--- src/rtl/color_pkg.sv ---
// Shared types and constants for the colour dwell tracker.
// Colour codes match the upstream Color FSM output encoding.
package color_pkg;

    localparam logic [1:0] COLOR_BLUE = 2'h1;
    localparam logic [1:0] COLOR_RED  = 2'h2;

    localparam int CNT_WIDTH_DEF = 8;
    localparam int DROP_WIDTH    = 8;

    typedef enum logic {
        IDLE,
        TRACK
    } trk_state_e;

    typedef struct packed {
        logic [1:0]               color;
        logic [CNT_WIDTH_DEF-1:0] count;
    } dwell_rec_t;

    function automatic logic is_legal(input logic [1:0] code);
        return (code == COLOR_BLUE) || (code == COLOR_RED);
    endfunction

endpackage

--- src/rtl/dwell_fifo.sv ---
// Small synchronous record FIFO; a push into a full FIFO is
// accepted when a pop retires the head in the same cycle.
module dwell_fifo #(
    parameter int DEPTH = 2,
    parameter int WIDTH = 10
) (
    input  logic             clk,
    input  logic             rst_n,
    input  logic             push_i,
    input  logic [WIDTH-1:0] data_i,
    input  logic             pop_i,
    output logic [WIDTH-1:0] data_o,
    output logic             full_o,
    output logic             empty_o,
    output logic             accept_o
);

    localparam int AW = (DEPTH > 1) ? $clog2(DEPTH) : 1;

    logic [AW:0]      wr_q, rd_q;
    logic [AW:0]      wr_d, rd_d;
    logic [WIDTH-1:0] mem_q [DEPTH];
    logic             do_pop;
    logic             do_push;

    assign empty_o  = (wr_q == rd_q);
    assign full_o   = (wr_q[AW] != rd_q[AW]) &&
                      (wr_q[AW-1:0] == rd_q[AW-1:0]);
    assign do_pop   = pop_i && !empty_o;
    assign do_push  = push_i && (!full_o || do_pop);
    assign accept_o = do_push;

    assign wr_d = do_push ? wr_q + 1'b1 : wr_q;
    assign rd_d = do_pop  ? rd_q + 1'b1 : rd_q;

    always_ff @(posedge clk or negedge rst_n) begin
        if (!rst_n) begin
            wr_q <= '0;
            rd_q <= '0;
        end else begin
            wr_q <= wr_d;
            rd_q <= rd_d;
        end
    end

    always_ff @(posedge clk) begin
        if (do_push) begin
            mem_q[wr_q[AW-1:0]] <= data_i;
        end
    end

    // Empty storage reads as zero so the consumer never sees stale data.
    assign data_o = empty_o ? '0 : mem_q[rd_q[AW-1:0]];

endmodule

--- src/rtl/color_dwell_tracker.sv ---
// Measures how long each colour code is held and emits a
// {colour, dwell} record on every change or illegal code.
module color_dwell_tracker
    import color_pkg::*;
#(
    parameter int CNT_WIDTH = CNT_WIDTH_DEF,
    parameter int DEPTH     = 2
) (
    input  logic                  clk,
    input  logic                  rst_n,
    input  logic [1:0]            color_in,
    output logic                  rec_valid,
    input  logic                  rec_ready,
    output logic [1:0]            rec_color,
    output logic [CNT_WIDTH-1:0]  rec_count,
    output logic                  illegal_seen,
    output logic                  drop_seen,
    output logic [DROP_WIDTH-1:0] drop_cnt,
    input  logic                  clear
);

    typedef struct packed {
        logic [1:0]           color;
        logic [CNT_WIDTH-1:0] count;
    } rec_t;

    localparam int                  RW       = $bits(rec_t);
    localparam logic [CNT_WIDTH-1:0] CNT_MAX  = '1;
    localparam logic [DROP_WIDTH-1:0] DROP_MAX = '1;

    trk_state_e           state_q;
    logic [1:0]           cur_color_q;
    logic [CNT_WIDTH-1:0] cnt_q;
    logic                 illegal_q;
    logic                 drop_q;
    logic [DROP_WIDTH-1:0] drop_cnt_q;

    logic                 legal;
    logic                 push;
    logic                 illegal_ev;
    logic                 drop_ev;
    logic                 accept;
    logic                 full;
    logic                 empty;
    rec_t                 push_rec;
    rec_t                 head_rec;
    logic [DROP_WIDTH-1:0] drop_cnt_d;

    assign legal      = is_legal(color_in);
    assign push       = (state_q == TRACK) && (color_in != cur_color_q);
    assign illegal_ev = (state_q == TRACK) && !legal;
    assign drop_ev    = push && !accept;

    assign push_rec.color = cur_color_q;
    assign push_rec.count = cnt_q;

    always_comb begin
        drop_cnt_d = drop_cnt_q;
        if (drop_ev) begin
            if (clear) begin
                drop_cnt_d = 8'd1;
            end else if (drop_cnt_q != DROP_MAX) begin
                drop_cnt_d = drop_cnt_q + 1'b1;
            end
        end else if (clear) begin
            drop_cnt_d = '0;
        end
    end

    always_ff @(posedge clk or negedge rst_n) begin
        if (!rst_n) begin
            state_q     <= IDLE;
            cur_color_q <= '0;
            cnt_q       <= '0;
            illegal_q   <= 1'b0;
            drop_q      <= 1'b0;
            drop_cnt_q  <= '0;
        end else begin
            unique case (state_q)
                IDLE: begin
                    if (legal) begin
                        cur_color_q <= color_in;
                        cnt_q       <= 1;
                        state_q     <= TRACK;
                    end
                end
                TRACK: begin
                    if (color_in == cur_color_q) begin
                        if (cnt_q != CNT_MAX) begin
                            cnt_q <= cnt_q + 1'b1;
                        end
                    end else if (legal) begin
                        cur_color_q <= color_in;
                        cnt_q       <= 1;
                    end else begin
                        cnt_q   <= '0;
                        state_q <= IDLE;
                    end
                end
                default: state_q <= IDLE;
            endcase
            // A same-cycle event outranks clear.
            illegal_q  <= illegal_ev | (illegal_q & ~clear);
            drop_q     <= drop_ev | (drop_q & ~clear);
            drop_cnt_q <= drop_cnt_d;
        end
    end

    dwell_fifo #(
        .DEPTH (DEPTH),
        .WIDTH (RW)
    ) u_fifo (
        .clk      (clk),
        .rst_n    (rst_n),
        .push_i   (push),
        .data_i   (push_rec),
        .pop_i    (rec_ready),
        .data_o   (head_rec),
        .full_o   (full),
        .empty_o  (empty),
        .accept_o (accept)
    );

    assign rec_valid    = !empty;
    assign rec_color    = head_rec.color;
    assign rec_count    = head_rec.count;
    assign illegal_seen = illegal_q;
    assign drop_seen    = drop_q;
    assign drop_cnt     = drop_cnt_q;

    logic unused_full;
    assign unused_full = full;

endmodule
--- config.mk ---
export PLATFORM = ihp-sg13g2
export DESIGN_NAME = color_dwell_tracker
export DESIGN_NICKNAME = d
export VERILOG_FILES = /design/src/rtl/color_pkg.sv /design/src/rtl/dwell_fifo.sv /design/src/rtl/color_dwell_tracker.sv
export SDC_FILE = /design/constraint.sdc
export NUM_CORES = 1
export LEC_CHECK = 0
export ABC_AREA = 1
export BUFFER_PORTS_ARGS = -buffer_cell sg13g2_buf_2
export CAP_MARGIN = 20
export CORE_MARGIN = 22
export CORE_UTILIZATION = 59
export CTS_BUF_LIST = sg13g2_buf_8
export DETAILED_ROUTE_END_ITERATION = 10
export GPL_TIMING_DRIVEN = 0
export HOLD_SLACK_MARGIN = 0.08
export PLACE_DENSITY_LB_ADDON = 0.05
export SLEW_MARGIN = 30
export SYNTH_ARGS = -nofsm -noshare
export SYNTH_HDL_FRONTEND = slang
export SYNTH_SLANG_ARGS = --single-unit
--- constraint.sdc ---
create_clock -name clk -period 1.1 [get_ports clk]
set_input_delay 0.055 -clock clk [delete_from_list [all_inputs] [get_ports clk]]
set_output_delay 0.055 -clock clk [all_outputs]
set_load 0.05 [all_outputs]
==> results of run 1 <==
-- critical path, cell delays in order, from the launching register on --
cell,delay (ns)
dfrbpq_2,0.20
xnor2_1,0.11
buf_1,0.09
a21oi_2,0.08
nand2_2,0.08
nor2_2,0.11
buf_8,0.11
buf_16,0.07
nand2_1,0.07
o21ai_1,0.06
-- cells in the mapped netlist, drive strengths merged --
library cell	number
nand2	69
dfrbpq	45
nor2	41
inv	34
a21oi	21
o21ai	16
nand3	13
buf	8
xnor2	8
nand2b	4
xor2	3
a21o	2
nand3b	2
nand4	2
a22oi	1
nor2b	1
nor3	1
tiehi	1
-- worst max-delay path by stage --
| stage | start | to | slack (ns) | depth (start not counted) |
|---|---|---|---|---|
| final | cur_color_q[1] | u_fifo.mem_q[0][8] | -0.04 | 9 |
| after global routing | cur_color_q[1] | u_fifo.mem_q[0][8] | -0.09 | 9 |
| after CTS | cur_color_q[1] | u_fifo.mem_q[1][5] | 0.001 | 8 |
| after global placement | u_fifo.rd_q[0] | drop_cnt[6] | 0.06 | 7 |
| after floorplan | u_fifo.wr_q[0] | rec_color[0] | -0.04 | 5 |
| after detailed placement | cur_color_q[1] | u_fifo.mem_q[1][5] | -0.13 | 8 |
-- layer usage --
| layer | vias up | wire length [microns] |
|---|---|---|
| Metal1 | 1046 | - |
| Metal5 | - | 0 |
| Metal2 | 819 | 4230 |
| Metal4 | 0 | 85 |
| Metal3 | 28 | 3040 |
-- flip-flops by register name (all words and copies together), names as in the netlist --
signal,cells
u_fifo.mem_q,20
cnt_q,8
drop_cnt,8
cur_color_q,2
u_fifo.rd_q,2
u_fifo.wr_q,2
drop_seen,1
illegal_seen,1
state_q,1
-- through the flow --
| step | power [mW] | hold slack, ns | cell area [sq um] | utilization | TNS [ns] |
|---|---|---|---|---|---|
| 3_5_place_dp | 4.91 | 0.276 | 4550 | 0.691 | -1.51 |
| 2_1_floorplan | 4.31 | 0.152 | 4240 | - | -0.404 |
| 5_1_grt | 6.83 | 0.0967 | 5250 | 0.796 | -1.45 |
| 3_3_place_gp | 4.80 | 0.274 | 4470 | 0.679 | 0 |
| 4_1_cts | 6.13 | 0.0965 | 4890 | 0.742 | 0 |
| 6_report | 6.56 | 0.102 | 5250 | 0.796 | -0.0449 |
-- logic make-up after synthesis --
family	count (synthesis)	share of synthesized area
compound gates	40	0.0921
flops	45	0.538
xor+xnor	11	0.0390
other cells	1	0.00177
buf+inv	42	0.0686
simple gates	133	0.261
-- what timing repair did --
item,4_1_cts,5_1_grt
pin swaps,4,15
resized for setup,18,43
setup buffers,5,14
endpoints found under the setup margin,25,44
cloned,0,0
-- cell type report --
| class | count | area (sq um) | area share |
|---|---|---|---|
| flip-flops and latches | 45 | 2210 | 0.421 |
| multi-input cells | 184 | 1690 | 0.323 |
| repair buffers | 56 | 666 | 0.127 |
| clock buffers | 9 | 212 | 0.0404 |
| inverters | 34 | 189 | 0.0359 |
| tie cells | 20 | 145 | 0.0277 |
| plain buffers | 7 | 118 | 0.0225 |
| clock inverters | 3 | 16.3 | 0.00311 |
-- power groups by stage --
stage | Sequential (mW) | Combinational [mW] | Clock, mW
after global routing | 3.00 | 2.75 | 1.09
after detailed placement | 2.97 | 1.94 | 0
after CTS | 2.96 | 2.14 | 1.03
after global placement | 2.96 | 1.85 | 0
final | 2.97 | 2.57 | 1.02
after floorplan | 2.99 | 1.32 | 0
==> metrics.md, run 1 <==
| Metric | Value |
|---|---|
| Status | complete, but fails checks |
| Failing checks | setup timing |
| Share of power burned in registers | 0.453 |
| Net Sw Frac | 0.313 |
| Ratio of cells with drive above 1 in the final layout | 0.249 |
| Post-synth top area share | 0.538 |
| DRC errors left | 0 |
| Num CTS Buffers | 9 |
| FF-to-FF End | u_fifo.mem_q[0][8] |
| Max-fanout violation count | 0 |
| Flop and latch count out of synthesis | 45 |
| CTS root buf | buf_8 |
| Maximum clock rate | 0.877 GHz |
| Worst Hold Path EP | drop_cnt[0] |
| Slew @ Worst Pin | 0.239 ns |
| TAP cells | 0 |
| Final GP Congestion | 0.492 |
| Crit Path Max Fanout | 8 |
| Count of cell types in the netlist | 23 |
| First-pass DRT Iterations | 4 |
| Final hold vios | 0 |
| Fill count | 268 |
| Final setup viols | 2 |
| Syn avg cell area | 15.1 sq um |
| Final min period | 1.14 ns |
| Antenna violations before repair | 0 |
| Commonest non-fill, non-tap cells in the layout | nand2_1 (52), dfrbpq_1 (42), inv_1 (35), nor2_1 (29), buf_1 (24) |
| Die X | 127 microns |
| Max rail drop VDD | 9.61 mV |
| Synth top area cells | dfrbpq_1 (54%), nand2_1 (11%), nor2_1 (6.4%), inv_1 (4.5%), a21oi_1 (4.4%) |
| Slew HR | 0.905 |
| Final #Nets | 363 |
| Die ar. | 16200 sq um |
| Clock-pin transition on the worst setup and hold timing paths | 0.03 ns |
| Critical path type | reg2reg |
| Tot GR Track Use | 0.0626 |
| Worst hold path type | in2reg |
| Hold path start | clear |
| RSZ-0062 raised after global routing | true |
| # rows | 21 |
| Arrival @ worst endpoint | 1.17 ns |
| Skew-Pair Late Insertion Delay | 0.17 ns |
| Max-cap violation count | 0 |
| Routed len/inst | 20.6 microns |
| Worst Setup End Kind | flop |
| PortBufs | 26 |
| Vias/cell | 5.29 |
| Synth Cell Area | 4100 sq um |
| Largest area contributor in the netlist | dfrbpq_1 |
| Final ANT Viol Nets | 0 |
| Critical Path Start Type | flop |
| Global-route wire length before repair | 11200 microns |
| TritonCTS clock tree | done |
| Psw | 2.06 mW |
| # hold bufs at CTS | 0 |
| Area grow syn2layout | 28.1% |
| Critical Path RT | 1.13 ns |
| Slew Viols, Final | 0 |
| Global route overflow | 0 |
| Placed cells | 328 |
| Pwr Density | 1250 nW/um^2 |
| Tcrit/Tclk final | 1.04 |
| Hpwl dp | 5290 microns |
| Leak pwr | 125 nW |
| Setup slack after layout | -0.0398 ns |
| Pint | 4.51 mW |
| R2R depth | 9 |
| Die H | 127 microns |
| Post-placement setup slack | -0.132 ns |
| Total Wirelength | 7360 microns |
| Part of the Yosys area used for sequential elements | 0.538 |
| Most common cell after layout, fill and taps aside | nand2_1 |
| R2r startpoint | cur_color_q[1] |
| Non-Filler Instances | 358 |
| Hold path depth | 3 |
| Final clock skew | 0.00486 ns |
| H-Tree Depth | 3 |
| Ports | 27 |
| Vias in the first global route | 1903 |
| Metal3 Track Usage GR | 0.101 |
| Initial Utilization | 0.622 |
| Via count | 1893 |
| Iteration-0 DRC Markers | 72 |
| Antenna Cells | 0 |
| Busiest layer in global routing | Metal2 |
| Clk sink count | 45 |
| Synthesized instance count | 272 |
| Grt Metal4 use | 0 |
| Core box area | 6590 sq um |
| R2r setup slk | -0.04 ns |
| Bufs on Longest Clock Path | 2 |
| Clock power share | 0.156 |
| Gate power share | 0.391 |
| Synthesis Warnings | 1 |
| Largest net degree at the start of global routing | 9 |
| Metal2 Usage GRT | 0.156 |
Power figures use the tool's default switching activity.
==> run 2, diff against run 1 <==
clock period = 1.3 ns   (was 1.1 ns; I/O delays follow)
==> run 2 against run 1 <==
- the run now ends clean
- core utilization fell by 6.9 points
- worst hold slack improved by 0.010 ns
- sequential share of layout area rose by 3.9 points
- die area did not move
- routed wire length fell by 8.4%
- sequential power fell by 16%
- register-to-register slack improved by 0.15 ns
- via count fell by 7.0%
- critical path depth fell by 2
- setup slack improved by 0.15 ns
- critical path type unchanged
- largest power group unchanged
==> metrics.md, run 2 (synthesis gave the netlist of run 1 again) <==
| Metric | Value |
|---|---|
| Num CTS Buffers | 9 (unchanged) |
| Tcrit/Tclk final | 0.915 (was 1.04) |
| Area grow syn2layout | 17.0% (was 28.1%) |
| Tot GR Track Use | 0.0617 (was 0.0626) |
| Final setup viols | 0 (was 2) |
| Core box area | 6590 sq um (unchanged) |
| Max reg flops | 20 (unchanged) |
| Metal3 Track Usage GR | 0.101 (about the same) |
| Ports | 27 (unchanged) |
| Final clock skew | 0.00352 ns (was 0.00486 ns) |
| Final #Nets | 345 (was 363) |
| Routed len/inst | 19.8 microns (was 20.6 microns) |
| Skew-Pair Late Insertion Delay | 0.17 ns (about the same) |
| Vias/cell | 5.18 (was 5.29) |
| RSZ-0062 raised after global routing | false (was true) |
| Metal2 Usage GRT | 0.152 (was 0.156) |
| Worst Setup End Kind | flop (unchanged) |
| Initial Utilization | 0.622 (unchanged) |
| Antenna Cells | 0 (unchanged) |
| Final GP Congestion | 0.492 (unchanged) |
| Largest net degree at the start of global routing | 9 (unchanged) |
| Final min period | 1.19 ns (was 1.14 ns) |
| Total Wirelength | 6740 microns (was 7360 microns) |
| Final hold vios | 0 (unchanged) |
| Status | finished clean (was complete, but fails checks) |
| Metal4 WL | 32 microns (was 85 microns) |
| Critical path type | reg2reg (unchanged) |
| Global-route wire length before repair | 11000 microns (was 11200 microns) |
| CTS root buf | buf_8 (unchanged) |
| Max-fanout violation count | 0 (unchanged) |
| Total Power | 5.01 mW (was 6.56 mW) |
| Hpwl dp | 5290 microns (unchanged) |
| Crit Path Max Fanout | 8 (unchanged) |
| Worst hold path type | in2reg (unchanged) |
| # hold bufs at CTS | 0 (unchanged) |
| Final core occ | 0.727 (was 0.796) |
| Die ar. | 16200 sq um (unchanged) |
| Leak pwr | 138 nW (was 125 nW) |
| Die X | 127 microns (unchanged) |
| TAP cells | 0 (unchanged) |
| Final Instance Area | 4800 sq um (was 5250 sq um) |
| Most common cell after layout, fill and taps aside | nand2_1 (unchanged) |
| # rows | 21 (unchanged) |
| Antenna violations before repair | 0 (unchanged) |
| Setup TNS | 0 ns (was -0.0449 ns) |
| Vias in the first global route | 1879 (was 1903) |
| DRC errors left | 0 (unchanged) |
| Grt Metal4 use | 0 (unchanged) |
| H-Tree Depth | 3 (unchanged) |
| Bufs on Longest Clock Path | 2 (unchanged) |
| Critical Path RT | 1.35 ns (was 1.13 ns) |
| Arrival @ worst endpoint | 1.24 ns (was 1.17 ns) |
| Final ANT Viol Nets | 0 (unchanged) |
| Critical Path Start Type | flop (unchanged) |
| Post-CTS setup buffers | 0 (was 5) |
| Clk sink count | 45 (unchanged) |
| PortBufs | 26 (unchanged) |
| Commonest non-fill, non-tap cells in the layout | nand2_1 (63), dfrbpq_1 (43), inv_1 (37), nor2_1 (36), buf_2 (31) (was nand2_1 (52), dfrbpq_1 (42), inv_1 (35), nor2_1 (29), buf_1 (24)) |
| Hold_ws | 0.113 ns (was 0.102 ns) |
| Die H | 127 microns (unchanged) |
| Max rail drop VDD | 8.66 mV (was 9.61 mV) |
| Global route overflow | 0 (unchanged) |
| Busiest layer in global routing | Metal2 (unchanged) |
| Wire length on Metal2 | 3800 microns (was 4230 microns) |
| Slew HR | 0.904 (was 0.905) |
| Dpl cell area | 4550 sq um (unchanged) |
| Routed wl Metal3 | 2910 microns (was 3040 microns) |
| Pwr Density | 1040 nW/um^2 (was 1250 nW/um^2) |
| First-pass DRT Iterations | 4 (unchanged) |
| Clock-pin transition on the worst setup and hold timing paths | 0.03 ns (about the same) |
| Iteration-0 DRC Markers | 77 (was 72) |
| Ratio of cells with drive above 1 in the final layout | 0.174 (was 0.249) |
| Slew @ Worst Pin | 0.240 ns (was 0.239 ns) |
| Max-cap violation count | 0 (unchanged) |
| Via count | 1760 (was 1893) |
| TritonCTS clock tree | done (unchanged) |
| Slew Viols, Final | 0 (unchanged) |
| Maximum clock rate | 0.840 GHz (was 0.877 GHz) |
==> run 2: metal layers <==
metal,share of wire,vias up
Metal2,0.56,742
Metal4,0.0047,0
Metal3,0.43,8
Metal1,-,1010
Metal5,0,-
==> run 2: worst max-delay path, cell delays in order (launching register included) <==
cell,delay [ns]
dfrbpq_1,0.21
xnor2_1,0.16
a21oi_2,0.11
nand2_2,0.09
nor2b_2,0.13
buf_8,0.11
buf_1,0.17
a21oi_1,0.10
==> run 2: worst paths after layout <==
path | endpoint | slack, ns | start | cells after the start
worst max-delay path | u_fifo.mem_q[1][5] | 0.11 | cur_color_q[1] | 7
worst min-delay path | drop_cnt[0] | 0.11 | clear | 3
worst max register to register | u_fifo.mem_q[1][5] | 0.11 | cur_color_q[1] | 7
worst min register to register | u_fifo.rd_q[1] | 0.29 | u_fifo.rd_q[1] | 1
max in group asynchronous | drop_cnt[1] | 0.54 | rst_n | 4
min in group asynchronous | drop_cnt[6] | 0.18 | rst_n | 2
==> run 2: final cells by class <==
class	instances	area [sq um]
sequential	45	2210
fill	318	1800
multi-input combinational	184	1610
timing repair buffer	37	327
clock buffer	9	212
inverter	34	185
tie	20	145
buffer	8	96.2
clock inverter	3	16.3
==> run 2: per-stage QoR <==
| step | setup slack [ns] | cells |
|---|---|---|
| after floorplan | 0.150 | 291 |
| after global placement | 0.257 | 317 |
| after detailed placement | 0.0676 | 328 |
| after CTS | 0.0327 | 340 |
| after global routing | 0.0257 | 340 |
| final | 0.110 | 340 |
==> run 2: what timing repair did <==
action,4_1_cts,5_1_grt
setup endpoints to repair,0,18
hold endpoints to repair,0,0
gates resized for setup,0,6
==> run 2: report_power, final <==
group | internal, mW | switching, mW
Sequential | 2.35 | 0.143
Combinational | 0.557 | 1.09
Clock | 0.515 | 0.352
Total | 3.43 | 1.58
==> run 3, diff against run 2 <==
CORE_MARGIN = 20   (was 22)
MAX_ROUTING_LAYER = Metal4   (was unset)
==> run 3 against run 2 <==
- non-clock buffer count is the same
- maximum frequency grew 0.45%
- combinational power is essentially flat
- register-to-register slack is essentially flat
- clock skew shrank 0.0017 ns
- via count grew 4.3%
- global-route usage grew 2.8 points
- routed wire length shrank 0.52%
- die area shrank 6.2%
- critical endpoint is now rec_count[6]
- largest cell class unchanged
- highest routed layer unchanged
==> metrics.md, run 3 (synthesis gave the netlist of run 1 again) <==
| Metric | Value |
|---|---|
| Final ANT Viol Nets | 0 (unchanged) |
| Pwr Density | 1040 nW/um^2 (about the same) |
| Final clock skew | 0.00178 ns (was 0.00352 ns) |
| Hold_ws | 0.116 ns (was 0.113 ns) |
| Leak pwr | 139 nW (was 138 nW) |
| Core box area | 6590 sq um (unchanged) |
| Critical Path Start Type | flop (unchanged) |
| Ratio of cells with drive above 1 in the final layout | 0.165 (was 0.174) |
| Num CTS Buffers | 9 (unchanged) |
| Slew @ Worst Pin | 0.237 ns (was 0.240 ns) |
| Antenna violations before repair | 0 (unchanged) |
| Max-cap violation count | 0 (unchanged) |
| # rows | 21 (unchanged) |
| Largest net degree at the start of global routing | 9 (unchanged) |
| Worst hold path type | in2reg (unchanged) |
| Commonest non-fill, non-tap cells in the layout | nand2_1 (63), dfrbpq_1 (45), inv_1 (37), nor2_1 (36), buf_2 (30) (was nand2_1 (63), dfrbpq_1 (43), inv_1 (37), nor2_1 (36), buf_2 (31)) |
| Max-fanout violation count | 0 (unchanged) |
| H-Tree Depth | 3 (unchanged) |
| Vias in the first global route | 1910 (was 1879) |
| Antenna Cells | 0 (unchanged) |
| Setup TNS | 0 ns (unchanged) |
| Final min period | 1.18 ns (was 1.19 ns) |
| Max reg flops | 20 (unchanged) |
| Crit Path Max Fanout | 8 (unchanged) |
| Hpwl dp | 5240 microns (was 5290 microns) |
| CTS root buf | buf_8 (unchanged) |
| R2r setup slk | 0.12 ns (was 0.11 ns) |
| PortBufs | 26 (unchanged) |
| Final hold vios | 0 (unchanged) |
| DRC errors left | 0 (unchanged) |
| Global-route wire length before repair | 10900 microns (was 11000 microns) |
| Most common cell after layout, fill and taps aside | nand2_1 (unchanged) |
| Final setup viols | 0 (unchanged) |
| Final #Nets | 345 (unchanged) |
| Tot GR Track Use | 0.0896 (was 0.0617) |
| Ports | 27 (unchanged) |
| Post-CTS setup buffers | 0 (unchanged) |
| Iteration-0 DRC Markers | 60 (was 77) |
| Clock-pin transition on the worst setup and hold timing paths | 0.03 ns (about the same) |
| Max rail drop VDD | 6.03 mV (was 8.66 mV) |
| Placed cells | 328 (unchanged) |
| Total Wirelength | 6710 microns (was 6740 microns) |
| Tcrit/Tclk final | 0.911 (was 0.915) |
| Critical Path RT | 1.24 ns (was 1.35 ns) |
| Non-Filler Instances | 340 (unchanged) |
| Via count | 1835 (was 1760) |
| Global route overflow | 0 (unchanged) |
| Initial Utilization | 0.622 (unchanged) |
| TritonCTS clock tree | done (unchanged) |
| Fill count | 309 (was 318) |
| Skew-Pair Late Insertion Delay | 0.17 ns (about the same) |
| Critical path type | reg2out (was reg2reg) |
| Final GP Congestion | 0.616 (was 0.492) |
| Total Power | 5.00 mW (was 5.01 mW) |
| RSZ-0062 raised after global routing | false (unchanged) |
| Status | finished clean (unchanged) |
| Area grow syn2layout | 16.9% (was 17.0%) |
| Die ar. | 15200 sq um (was 16200 sq um) |
| Routed len/inst | 19.7 microns (was 19.8 microns) |
| TAP cells | 0 (unchanged) |
| Die H | 123 microns (was 127 microns) |
| Bufs on Longest Clock Path | 2 (unchanged) |
| Die X | 123 microns (was 127 microns) |
| Clk sink count | 45 (unchanged) |
| Arrival @ worst endpoint | 1.12 ns (was 1.24 ns) |
| First-pass DRT Iterations | 4 (unchanged) |
| Slew Viols, Final | 0 (unchanged) |
| Worst Setup End Kind | output pin (was flop) |
| Maximum clock rate | 0.844 GHz (was 0.840 GHz) |
| Post-placement setup slack | 0.0910 ns (was 0.0676 ns) |
| Slew HR | 0.905 (was 0.904) |
| Setup slack after layout | 0.116 ns (was 0.110 ns) |
| Vias/cell | 5.40 (was 5.18) |
[run 3: layout make-up]
cell class,instances,area (sq um),area share
clock inverters,3,16.3,0.00341
plain buffers,8,96.2,0.0201
tie cells,20,145,0.0303
repair buffers,37,325,0.0678
multi-input cells,184,1610,0.335
clock buffers,9,212,0.0443
flip-flops and latches,45,2200,0.460
inverters,34,185,0.0386
[run 3: stage by stage]
step,area (sq um),util
4_1_cts,4780,0.725
6_report,4790,0.727
2_1_floorplan,4240,-
3_3_place_gp,4470,0.679
5_1_grt,4790,0.727
3_5_place_dp,4550,0.691
[run 3: metal layers]
| metal | wire (microns) | global-route usage |
|---|---|---|
| Metal4 | 90 | 0 |
| Metal5 | 0 | - |
| Metal3 | 2920 | 0.101 |
| Metal2 | 3700 | 0.164 |
[run 3: path summary, 6_finish.rpt]
path | start | to | depth (start not counted)
worst max register to register | cur_color_q[1] | u_fifo.mem_q[1][6] | 7
max in group asynchronous | rst_n | drop_cnt[1] | 4
worst max-delay path | u_fifo.rd_q[0] | rec_count[6] | 7
worst min register to register | u_fifo.rd_q[1] | u_fifo.rd_q[1] | 1
min in group asynchronous | rst_n | drop_cnt[5] | 2
worst min-delay path | clear | drop_cnt[0] | 3
[run 3: what timing repair did]
action / in CTS / in global routing
setup endpoints to repair: 0 / 16
hold buffers: 0 / 0
resized for setup: 0 / 3
[run 3: worst max-delay path: stages, from the launching register on]
cell and delay, ns:
dfrbpq_1 0.23, xnor2_1 0.15, nand2_1 0.09, inv_1 0.06, buf_1 0.10, buf_4 0.13
nor2_1 0.05, buf_2 0.14
[run 3: where the power goes]
| part | switching (mW) | internal (mW) | total, mW |
|---|---|---|---|
| registers | 0.143 | 2.35 | 2.49 |
| logic | 1.10 | 0.553 | 1.65 |
| clock network | 0.336 | 0.515 | 0.851 |
